--- config.mk ---
export PLATFORM = asap7
export DESIGN_NAME = armleocpu_mem_1rw_ctrl
export DESIGN_NICKNAME = d
export VERILOG_FILES = /design/src/rtl/armleocpu_mem_1rw_ctrl.sv
export SDC_FILE = /design/constraint.sdc
export NUM_CORES = 1
export LEC_CHECK = 0
export BUFFER_PORTS_ARGS = -buffer_cell BUFx4_ASAP7_75t_R
export CAP_MARGIN = 20
export CELL_PAD_IN_SITES_DETAIL_PLACEMENT = 0
export CELL_PAD_IN_SITES_GLOBAL_PLACEMENT = 1
export CORE_ASPECT_RATIO = 2
export CORE_UTILIZATION = 19
export CORNER = BC
export DETAILED_ROUTE_END_ITERATION = 8
export PLACE_DENSITY = 0.82
export RECOVER_POWER = 50
export SLEW_MARGIN = 10
export SYNTH_ARGS = -nofsm -noshare
export SYNTH_HDL_FRONTEND = slang
export SYNTH_SLANG_ARGS = --single-unit
--- constraint.sdc ---
# times in ps, capacitances in fF
create_clock -name clk -period 174 [get_ports clk]
set_input_delay 34.8 -clock clk [delete_from_list [all_inputs] [get_ports clk]]
set_output_delay 34.8 -clock clk [all_outputs]
set_load 5 [all_outputs]
--- src/rtl/armleocpu_mem_1rw_ctrl.sv ---
// Front-end controller for a single-port registered-read RAM: sweeps every entry
// to INIT_VALUE after reset or flush, otherwise serves one valid/ready client.
module armleocpu_mem_1rw_ctrl #(
    parameter int unsigned           ELEMENTS_W = 7,
    parameter int unsigned           WIDTH      = 32,
    parameter logic [WIDTH-1:0]      INIT_VALUE = '0
) (
    input  logic                  clk,
    input  logic                  rst_n,

    input  logic                  flush,
    output logic                  busy,

    input  logic                  req_valid,
    output logic                  req_ready,
    input  logic                  req_write,
    input  logic [ELEMENTS_W-1:0] req_address,
    input  logic [WIDTH-1:0]      req_writedata,

    output logic                  resp_valid,
    output logic [WIDTH-1:0]      resp_readdata,

    output logic [ELEMENTS_W-1:0] mem_address,
    output logic                  mem_read,
    output logic                  mem_write,
    output logic [WIDTH-1:0]      mem_writedata,
    input  logic [WIDTH-1:0]      mem_readdata
);

    typedef enum logic {
        SWEEP = 1'b0,
        SERVE = 1'b1
    } state_t;

    state_t                  state, state_nxt;
    logic [ELEMENTS_W-1:0]   sweep_cnt, sweep_cnt_nxt;
    logic                    read_accept;

    always_ff @(posedge clk or negedge rst_n) begin
        if (!rst_n) begin
            state      <= SWEEP;
            sweep_cnt  <= '0;
            resp_valid <= 1'b0;
        end else begin
            state      <= state_nxt;
            sweep_cnt  <= sweep_cnt_nxt;
            resp_valid <= read_accept;
        end
    end

    always_comb begin
        state_nxt     = state;
        sweep_cnt_nxt = sweep_cnt;
        busy          = 1'b0;
        req_ready     = 1'b0;
        mem_address   = req_address;
        mem_writedata = req_writedata;
        mem_write     = 1'b0;
        mem_read      = 1'b0;
        read_accept   = 1'b0;

        case (state)
            SWEEP: begin
                busy          = 1'b1;
                mem_write     = 1'b1;
                mem_address   = sweep_cnt;
                mem_writedata = INIT_VALUE;
                // flush wins even on the last entry, so the sweep always restarts cleanly
                if (flush) begin
                    sweep_cnt_nxt = '0;
                end else begin
                    sweep_cnt_nxt = sweep_cnt + 1'b1;
                    if (sweep_cnt == '1) begin
                        state_nxt = SERVE;
                    end
                end
            end
            SERVE: begin
                req_ready     = 1'b1;
                mem_write     = req_valid && req_write;
                mem_read      = req_valid && !req_write;
                read_accept   = req_valid && !req_write;
                sweep_cnt_nxt = '0;
                if (flush) begin
                    state_nxt = SWEEP;
                end
            end
            default: begin
                state_nxt     = SWEEP;
                sweep_cnt_nxt = '0;
            end
        endcase
    end

    // RAM already registers its output, so the response data is a pass-through
    assign resp_readdata = mem_readdata;

endmodule
# After elaboration in Yosys (flattened, before gate mapping)
# Index checks and enable logic that the tools add are counted.
[word_totals]
regBits = 9
inputBits = 76
out_inout_bits = 76
word_cells = 21
[classes]
n_addsub = 1
n_eq_ne = 1
muxes = 12
n_bitwise = 1
n_reduce_logical = 3
[op_table]
columns = ["op", "count"]
rows = [
  ["32-bit two-way mux", 1],
  ["7-bit two-way mux", 2],
  ["7-bit case mux with 2 select lines", 1],
  ["7-bit by 1-bit adder with 7-bit output, second input constant", 1],
  ["7-bit equality test, second input constant", 1],
  ["1-bit two-way mux", 6],
  ["1-bit case mux with 2 select lines", 2],
  ["1-bit logical AND", 2],
  ["1-bit logical NOT", 1],
  ["1-bit NOT", 1],
]

# Longest topological paths before layout
# Gate-level depths: netlist of run 1.
[logic_depth]
word_depth = 4
depth_mapped = 4
mapped_depth_nobuf = 3

# Worst setup path before layout of run 1
# Ideal clock, no wire load.
[synth_path]
path_kind = "register to output"
startpoint = "register state"
endpoint = "output port mem_write"
arrival_time_ps = 146.2
required_ps = 139.2
path_slack_ps = -7.0
stages_incl_launch_ff = 4
path_buffers = 2
path_cell_list = "DFFASRHQNx1 > BUFx2 > BUFx2 > AO21x1"
[synth_via]
elab_chain_cells = 2
[synth_rtl]
columns = ["element", "line_no", "source"]
rows = [
  ["start, declared", "35", "state_t state, state_nxt;"],
  ["start signal, assigned", "45", "state <= state_nxt;"],
  ["1-bit NOT", "-", ""],
  ["1-bit case mux with 2 select lines (*)", "62", "case (state)"],
  ["end, declared", "25", "output logic mem_write,"],
]
# Mark *: on every way between the ends. The rest lies on a longest branch, timed or not.

# Worst setup path after layout of run 1
[layout_path]
startpoint = "register state"
endpoint = "output port mem_address[1]"
[layout_via]
elab_chain_cells = 1
[layout_rtl]
columns = ["element", "line_no", "source"]
rows = [
  ["7-bit two-way mux", "62", ""],
  ["end, declared", "23", "output logic [ELEMENTS_W-1:0] mem_address,"],
]
# Every way passes these cells.

==> results.tsv, run 1 <==
metric	value	unit
finalMaxSlewViolations	0	
maxClockFrequency	5.12	GHz
start_util	19.6	%
crit_fanout	20	
drt-total-wl	403	microns
dp_cells	266	
overflow	0	
global_route.usage.m4	2.25	%
drtIter0Drc	8	
worstHoldEndpoint	state$_DFF_PN0_	
utilization	40.3	%
critPathBufInv	2	
grt_pass1_wl	609	microns
yosysWarnings	1	
antenna_left	0	
htreeDepth	1	
layout.cells.non_filler	276	
cp.required	139	ps
top_usage_layer	M3	
die_area	106	sq um
powerDensity	7290	nW/um^2
grtUsagem3	10.2	%
r2r_start	sweep_cnt[0]$_DFF_PN0_	
drive_gt1_share	77.6	%
cpPeakStageDelay	48	ps
grt_max_degree	21	
setup_ws	-21.4	ps
violations	negative setup slack	
hp-class	primary input to flop	
m2_usage	7.57	%
cts_buffers	3	
final_net_count	269	
status	finished with violations	
period_share	112	%
rows	42	
area_growth	106	%
hold_start	flush	
holdWs	8.82	ps
core	64.9	sq um
ys_types	17	
grt_usage	4.56	%
finClkSkew	0.871	ps
cp_top_family	flip-flops	
viasPerCell	4.42	
worstSetupPathType	flop to output pin	
hold_depth	2	
reg2reg_slack	22	ps
synth_area	12.7	sq um
rsz0062_at_grt	yes	
via_count	1219	
ir_drop	3.47	mV
clock-sinks	9	
drc	0	
arrival	161	ps
grt_pass1_vias	1230	
endpoint_kind	output pin	
io_buffers	87	
clkTransAtPathRegs	10	ps
fp.dieH	13.6	microns
clockRootBuffer	BUFx4	
syn_inst	119	
clock_path_buffers	2	
finalCriticalPeriod	195	ps
n_fill_cell	313	
gp_congestion	0.516	
path_cells	BUFx6f > NAND2x1 > OA21x2 > BUFx4	
reg2reg_to	sweep_cnt[5]$_DFF_PN0_	
drt-wirelength-per-cell	1.46	microns
hpwl	316	microns
clock_latency	35	ps
yosysSeqAreaShare	26.8	%
setup_viol_count_final	42	
critPathLaunchType	flop	
worstMarginPinSlew	37.6	ps
die_w	7.79	microns
p_leak	0.0216	uW
ys_ff_latch	9	
synth_area_per_cell	0.107	sq um
reg2regPathDepth	3	
dr.pass1.iters	2	
cts_tree	built	
critPathSlowestCell	DFFASRHQNx1	
hold_viol_final	0	
max-cap-violations	0	
slew_headroom	88.3	%
io_pins	152	
num_antenna_cells	0	
power.total	191	uW
-- synth_stat cells (all sizes together) --
master / instances / area (sq um)
BUF: 38 / 2.84
AND2: 34 / 2.97
DFFASRHQN: 9 / 3.41
NAND2: 9 / 0.787
AND3: 7 / 0.627
OA21: 7 / 0.714
INV: 4 / 0.175
OAI21: 2 / 0.233
OR3: 2 / 0.175
XOR2: 2 / 0.321
AO21: 1 / 0.0875
AOI21: 1 / 0.117
OR4: 1 / 0.102
OR5: 1 / 0.117
TIEHI: 1 / 0.0437
-- flip-flops by register name, indices dropped and copies added, names as in the netlist --
name and flops:
sweep_cnt 7, resp_valid 1, state 1
-- metrics by stage --
step                      cell area (sq um)  setup TNS, ps  worst slack [ps]
after global placement                 22.1              0              14.4
after CTS                              25.3           -547             -20.3
after floorplan                        13.1          -19.5             -2.25
after global routing                   26.2           -797             -25.2
after detailed placement               22.1              0              13.5
final                                  26.2           -629             -21.4
-- cell families after synthesis --
family | synth area share [%]
flip-flops | 26.8
AO/OA/AOI/OAI | 9.05
buffers and inverters | 23.7
AND/OR/NAND/NOR | 37.6
other | 0.344
XOR/XNOR | 2.52
-- worst max-delay path by stage --
| stage | start | endpoint | slack, ps | cells after the start |
|---|---|---|---|---|
| 5_1_grt | state$_DFF_PN0_ | mem_address[1] | -25 | 4 |
| 3_5_place_dp | state$_DFF_PN0_ | mem_address[1] | 14 | 4 |
| 6_report | state$_DFF_PN0_ | mem_address[1] | -21 | 4 |
| 2_1_floorplan | state$_DFF_PN0_ | mem_writedata[23] | -2 | 3 |
| 4_1_cts | state$_DFF_PN0_ | mem_address[1] | -20 | 4 |
| 3_3_place_gp | state$_DFF_PN0_ | mem_address[1] | 14 | 4 |
-- layer usage --
metal | up-vias | wire length, microns
M1 | 475 | -
M2 | 554 | 125
M3 | 98 | 198
M4 | 90 | 51
M5 | 2 | 27
M6 | 0 | 0
M7 | - | 0
-- area by class of cell --
class | instances | area, sq um | share of cell area (%)
Multi-Input combinational cell | 67 | 7.54 | 28.8
Inverter | 4 | 0.190 | 0.725
Tie cell | 9 | 0.394 | 1.51
Clock buffer | 4 | 0.379 | 1.45
Tap cell | 84 | 2.45 | 9.36
Timing Repair Buffer | 99 | 11.8 | 45.1
Sequential cell | 9 | 3.41 | 13.0
-- placed cells by master, fill, tap and decap left out, drive strengths merged, types with 2 or more instances in the layout --
cell type	Yosys	final
OR3	2	2
AND2	34	34
XOR2	2	2
INV	4	4
AND3	7	7
OAI21	2	2
OA21	7	7
TIEHI	1	9
NAND2	9	9
DFFASRHQN	9	9
BUF	38	103
-- power by group --
part	internal, uW	total (uW)	switching [uW]
Combinational	42.9	65.5	22.6
Clock	48.3	74.7	26.4
Sequential	48.6	50.5	1.85
-- timing repair --
action,4_1_cts,5_1_grt
resized for setup,88,19
cloned,4,1
endpoints found under the hold margin,9,0
setup endpoints to repair,43,42
setup buffers,0,0
pin swaps,7,8
hold buffers,1,0
Power figures use the tool's default switching activity.
==> inputs of run 2 (changes only) <==
Clock period 174 ps to 180 ps, I/O delays scaled along.
==> run 2 against run 1 <==
The flow still finishes with violations (negative setup slack). Clock power decreased by 2.8%. Sequential cell count unchanged. Die area is the same. Largest power group unchanged. Via count is essentially flat. Non-clock buffer count is 1 lower. Largest cell class unchanged. Total power decreased by 3.0%. Critical endpoint unchanged. Clock skew is 0.059 ps lower. Setup slack better by 5.3 ps.
==> results.tsv, run 2 (synthesis results as in run 1) <==
metric	value	unit	change
status	finished with violations		
violations	negative setup slack		
hold_viol_final	0		unchanged
dr.pass1.iters	2		unchanged
worstSetupPathType	flop to output pin		
final_cell_mix	BUFx4, BUFx6f, AND2x4		
fp.dieH	13.6	microns	unchanged
endpoint_kind	output pin		
maxClockFrequency	5.10	GHz	
start_util	19.6	%	unchanged
rows	42		unchanged
drt-wirelength-per-cell	1.49	microns	+2.1%
drc	0		unchanged
die_w	7.79	microns	unchanged
drtIter0Drc	3		-5
final_common_cell	BUFx4		
io_pins	152		unchanged
timing.setup.tns	-368	ps	+261 ps
htreeDepth	1		unchanged
multi_input_area	7.71	sq um	+2.3%
p_switching	49.7	uW	-2.1%
hp-class	primary input to flop		
critPathLaunchType	flop		
hold_start	flush		
grt_pass1_wl	597	microns	-2.0%
dp_cells	266		unchanged
top_register	sweep_cnt		
rsz0062_at_grt	yes		
clock_latency	35	ps	about the same
drt-total-wl	410	microns	+1.7%
io_buffers	87		unchanged
setup_viol_count_final	41		-2.4%
reg2reg_slack	24	ps	+3 ps
overflow	0		unchanged
p_sw_share	26.9	%	+0.26 points
grt_pass1_vias	1234		+0.33%
reg.largest.list	sweep_cnt: 7 flops, resp_valid: 1 flops, state: 1 flops		
r2r_start	sweep_cnt[0]$_DFF_PN0_		
crit_fanout	20		unchanged
cts_buffers	3		unchanged
p_leak	0.0216	uW	+0.30%
reg2reg_to	sweep_cnt[5]$_DFF_PN0_		
finClkSkew	0.812	ps	-0.0594 ps
finalMaxSlewViolations	0		unchanged
n_fill_cell	305		-2.6%
p_int	135	uW	-3.3%
layout.cells.non_filler	275		-0.36%
ir_drop	3.29	mV	-5.2%
slew_headroom	88.2	%	about the same
clock-sinks	9		unchanged
reg2regPathDepth	3		unchanged
clock_path_buffers	2		unchanged
max-cap-violations	0		unchanged
viasPerCell	4.43		+0.28%
postCtsSetupBuffers	0		unchanged
powerDensity	7060	nW/um^2	-3.2%
core	64.9	sq um	unchanged
grt_max_degree	21		unchanged
antenna_left	0		unchanged
cts_tree	built		
utilization	40.4	%	+0.090 points
worstHoldEndpoint	state$_DFF_PN0_		
largest_reg_flops	7		unchanged
worstMarginPinSlew	37.6	ps	+0.0266 ps
period_share	109	%	
die_area	106	sq um	unchanged
drive_gt1_share	77.5	%	-0.12 points
clkTransAtPathRegs	10	ps	about the same
clockRootBuffer	BUFx4		
cp.required	144	ps	+5 ps
area_growth	106	%	
grt_usage	4.50	%	-0.063 points
hpwl	322	microns	+1.8%
arrival	160	ps	about the same
finalCriticalPeriod	196	ps	
hold_depth	2		unchanged
pwr-share-clk	39.3	%	about the same
power_frac_comb	34.0	%	-0.4 points
gp_congestion	0.513		-0.62%
final_net_count	268		-0.37%
num_antenna_cells	0		unchanged
seqCellArea	3.41	sq um	unchanged
seqPwrFrac	26.7	%	+0.2 points
via_count	1218		-0.082%
setup_ws	-16.1	ps	+5.31 ps
[run 2: cell types whose count changed in the layout (fill, tap and decap cells not counted), sizes merged]
cell / before / now
BUF: 103 / 102
[run 2: layout make-up]
type | instances | area share, %
clock buffers | 4 | 1.45
inverters | 4 | 0.723
multi-input cells | 67 | 29.4
flip-flops and latches | 9 | 13.0
well taps | 84 | 9.34
tie cells | 9 | 1.50
repair buffers | 98 | 44.5
[run 2: per-layer routing]
layer	wire [microns]	track usage, %	part of all wire (%)	vias up
M7	0	0	0	-
M1	-	-	-	473
M2	121	7.42	30	557
M3	203	9.78	50	93
M6	0	0.0637	0	0
M5	27	2.34	6.6	2
M4	57	2.33	14	93
[run 2: what timing repair did]
item / CTS / global route
cloned: 3 / 1
hold buffers: 1 / 0
setup endpoints to repair: 41 / 42
pin swaps: 4 / 18
gates resized for setup: 61 / 48
endpoints found under the hold margin: 9 / 0
[run 2: how the worst max path moves through the flow]
stage,start,end,slack [ps],depth (start not counted)
after floorplan,state$_DFF_PN0_,mem_writedata[23],3,3
after global placement,state$_DFF_PN0_,mem_address[1],19,4
after detailed placement,state$_DFF_PN0_,mem_address[1],18,4
after CTS,state$_DFF_PN0_,mem_address[1],-16,4
after global routing,state$_DFF_PN0_,mem_address[1],-21,4
final,state$_DFF_PN0_,mem_address[1],-16,4
[run 2: power groups by stage]
stage | combinational, uW | clock, uW | sequential, uW
final | 62.9 | 72.6 | 49.4
after global routing | 65.2 | 77.1 | 49.6
after CTS | 61.6 | 73.6 | 49.5
after detailed placement | 60.5 | 0 | 50.5
after global placement | 60.1 | 0 | 50.4
after floorplan | 57.1 | 0 | 51.0
[run 2: per-stage QoR]
| step | power, uW | cell area, sq um | hold WS (ps) | setup slack [ps] |
|---|---|---|---|---|
| 6_report | 185 | 26.2 | 9.82 | -16.1 |
| 5_1_grt | 192 | 26.2 | 9.26 | -21.0 |
| 4_1_cts | 185 | 24.3 | 9.57 | -15.6 |
| 3_5_place_dp | 111 | 22.1 | 43.0 | 18.5 |
| 2_1_floorplan | 108 | 13.1 | 19.1 | 2.55 |
| 3_3_place_gp | 111 | 22.1 | 43.2 | 19.2 |
[run 2: critical path, stage by stage, from the launching register on]
cell         delay (ps)
DFFASRHQNx1          47
BUFx6f               24
NAND2x1              13
OA21x2               16
BUFx4                20
==> inputs of run 3 (changes only) <==
Settings changed: RECOVER_POWER 50 to not set, REMOVE_ABC_BUFFERS set to 1.
==> run 3 against run 2 <==
Final cell count up 1.5%. The run still ends with negative setup slack unresolved. Core utilization fell by 0.83 points. Largest power group unchanged. Worst hold slack worse by 0.79 ps. Clock power up 46%. Cell area is 2.1% lower. Combinational power about the same. Sequential power decreased by 0.8%. Non-clock buffer count increased by 4. First-iteration DRC count increased to 3.0 times the previous value. Count of clock-buffer cells in the layout did not move. Routed wire length rose by 27%. Via count increased by 6.3%.
==> results.tsv, run 3 (synthesis results as in run 1) <==
metric	value	unit	change
status	finished with violations		
violations	negative setup slack		
m2_length	138	microns	+14%
power_frac_comb	28.7	%	-5.3 points
finalMaxSlewViolations	0		unchanged
area_growth	102	%	
clockRootBuffer	BUFx4		
powerDensity	8480	nW/um^2	+20%
grt_pass1_wl	723	microns	+21%
grt_pass1_vias	1372		+11%
final_net_count	272		+1.5%
arrival	161	ps	about the same
endpoint_kind	output pin		
reg2reg_to	sweep_cnt[5]$_DFF_PN0_		
top_register	sweep_cnt		
crit_fanout	4		-80%
drc	0		unchanged
dr.pass1.iters	2		unchanged
cp.required	144	ps	about the same
maxClockFrequency	5.08	GHz	-0.43%
drt-wirelength-per-cell	1.87	microns	+25%
p_leak	0.0206	uW	-4.7%
ir_drop	5.33	mV	+62%
grt_usage	5.76	%	+1.3 points
final_cell_mix	BUFx4, BUFx6f, AND2x2		
hold_start	flush		
reg2reg_slack	29	ps	+5 ps
rsz0062_at_grt	yes		
drt-total-wl	521	microns	+27%
clock-sinks	9		unchanged
layout.cells.non_filler	279		+1.5%
clkTransAtPathRegs	12	ps	+2 ps
finalCriticalPeriod	197	ps	+0.848 ps
reg.largest.list	sweep_cnt: 7 flops, resp_valid: 1 flops, state: 1 flops		
antenna_left	0		unchanged
n_fill_cell	347		+14%
reg2regPathDepth	3		unchanged
worstMarginPinSlew	39.1	ps	+1.53 ps
start_util	19.6	%	unchanged
critPathSlowestCell	DFFASRHQNx1		
overflow	0		unchanged
hold_depth	2		unchanged
seqPwrFrac	22.5	%	-4.2 points
clock_path_buffers	2		unchanged
via_count	1295		+6.3%
core	64.9	sq um	unchanged
seqCellArea	3.41	sq um	unchanged
rows	42		unchanged
worstSetupPathType	flop to output pin		
r2r_start	sweep_cnt[4]$_DFF_PN0_		
num_antenna_cells	0		unchanged
critPathLaunchType	flop		
multi_input_area	7.13	sq um	-7.6%
pwr-share-clk	48.8	%	+9.5 points
viasPerCell	4.64		+4.8%
die_area	106	sq um	unchanged
route.m3.wl	192	microns	-5.4%
gp_congestion	0.550		+7.3%
p_sw_share	24.0	%	-2.9 points
cts_tree	built		
grt_max_degree	21		unchanged
fp.dieH	13.6	microns	unchanged
largest_reg_flops	7		unchanged
p_int	166	uW	+22%
p_switching	52.3	uW	+5.1%
power.total	218	uW	+18%
setup_viol_count_final	42		+2.4%
setup_ws	-16.9	ps	-0.848 ps
dp_cells	266		unchanged
max-cap-violations	0		unchanged
cpPeakStageDelay	52	ps	+4 ps
final_common_cell	BUFx4		
drive_gt1_share	78.5	%	+0.97 points
finClkSkew	1.33	ps	+0.521 ps
io_pins	152		unchanged
die_w	7.79	microns	unchanged
htreeDepth	1		unchanged
path_cells	INVx2 > BUFx3 > AND2x2 > BUFx4		
period_share	109	%	+0.47 points
drtIter0Drc	9		+6
cts_buffers	3		unchanged
dr_wl_m4	115	microns	+100%
hpwl	427	microns	+33%
io_buffers	87		unchanged
clock_latency	35	ps	about the same
hold_viol_final	0		unchanged
worstHoldEndpoint	state$_DFF_PN0_		
utilization	39.6	%	-0.83 points
slew_headroom	87.8	%	-0.48 points
hp-class	primary input to flop		
==> run 3: changes by cell type in the layout (fill, tap and decap cells not counted) <==
cell,before,now
BUFx4,54,57
NAND2x2,0,1
BUFx2,3,1
BUFx4f,0,12
NAND2x1,9,8
AND2x4,23,12
AND2x2,11,22
BUFx3,4,9
BUFx12,0,1
BUFx6f,41,26
==> run 3: worst max-delay path by stage <==
stage | end | cells past startpoint | slack, ps | from
after global routing | mem_writedata[19] | 4 | -22 | state$_DFF_PN0_
final | mem_writedata[19] | 4 | -17 | state$_DFF_PN0_
after CTS | mem_address[5] | 4 | -18 | state$_DFF_PN0_
after global placement | mem_address[5] | 4 | 20 | state$_DFF_PN0_
after floorplan | mem_read | 2 | -102 | state$_DFF_PN0_
after detailed placement | mem_address[5] | 4 | 17 | state$_DFF_PN0_
==> run 3: layout make-up <==
cell class | count | area share (%)
clock buffer | 4 | 2.10
inverter | 4 | 0.738
multi-input combinational | 67 | 27.8
sequential | 9 | 13.3
tap | 84 | 9.54
tie | 9 | 1.53
timing repair buffer | 102 | 45.0
==> run 3: per-layer routing <==
layer	global-route usage [%]	up-vias	share of wire, %
M1	-	481	-
M2	8.70	596	26
M7	0	-	0
M6	2.61	0	4.4
M4	6.92	74	22
M5	3.10	22	9.8
M3	9.04	122	37
==> run 3: power by group through the flow <==
stage | sequential, uW | combinational (uW) | clock (uW)
after global routing | 49.0 | 65.1 | 110
after detailed placement | 50.0 | 60.9 | 0
after global placement | 50.0 | 60.5 | 0
after floorplan | 52.0 | 15.5 | 0
after CTS | 49.0 | 62.0 | 108
final | 49.0 | 62.6 | 106
==> run 3: worst max-delay path: cells and delay by family, from the launching register on <==
family | cells | cell delay, ps
simple gates | 1 | 15
flops | 1 | 52
buf+inv | 3 | 57
==> run 3: stage by stage <==
| step | setup WS, ps | cell area (sq um) | hold WS, ps | TNS (ps) |
|---|---|---|---|---|
| 5_1_grt | -22.3 | 25.7 | 8.06 | -789 |
| 3_5_place_dp | 17.4 | 22.1 | 44.0 | 0 |
| 4_1_cts | -17.7 | 24.6 | 8.59 | -480 |
| 2_1_floorplan | -102 | 10.2 | 19.1 | -3268 |
| 6_report | -16.9 | 25.7 | 9.03 | -578 |
| 3_3_place_gp | 19.6 | 22.1 | 43.6 | 0 |
==> run 3: timing repair <==
action / 4_1_cts / 5_1_grt
setup buffers: 0 / 3
pin swaps: 5 / 8
hold buffers: 1 / 0
hold endpoints to repair: 9 / 0
resized for setup: 66 / 16
cloned: 3 / 2
setup endpoints to repair: 42 / 42
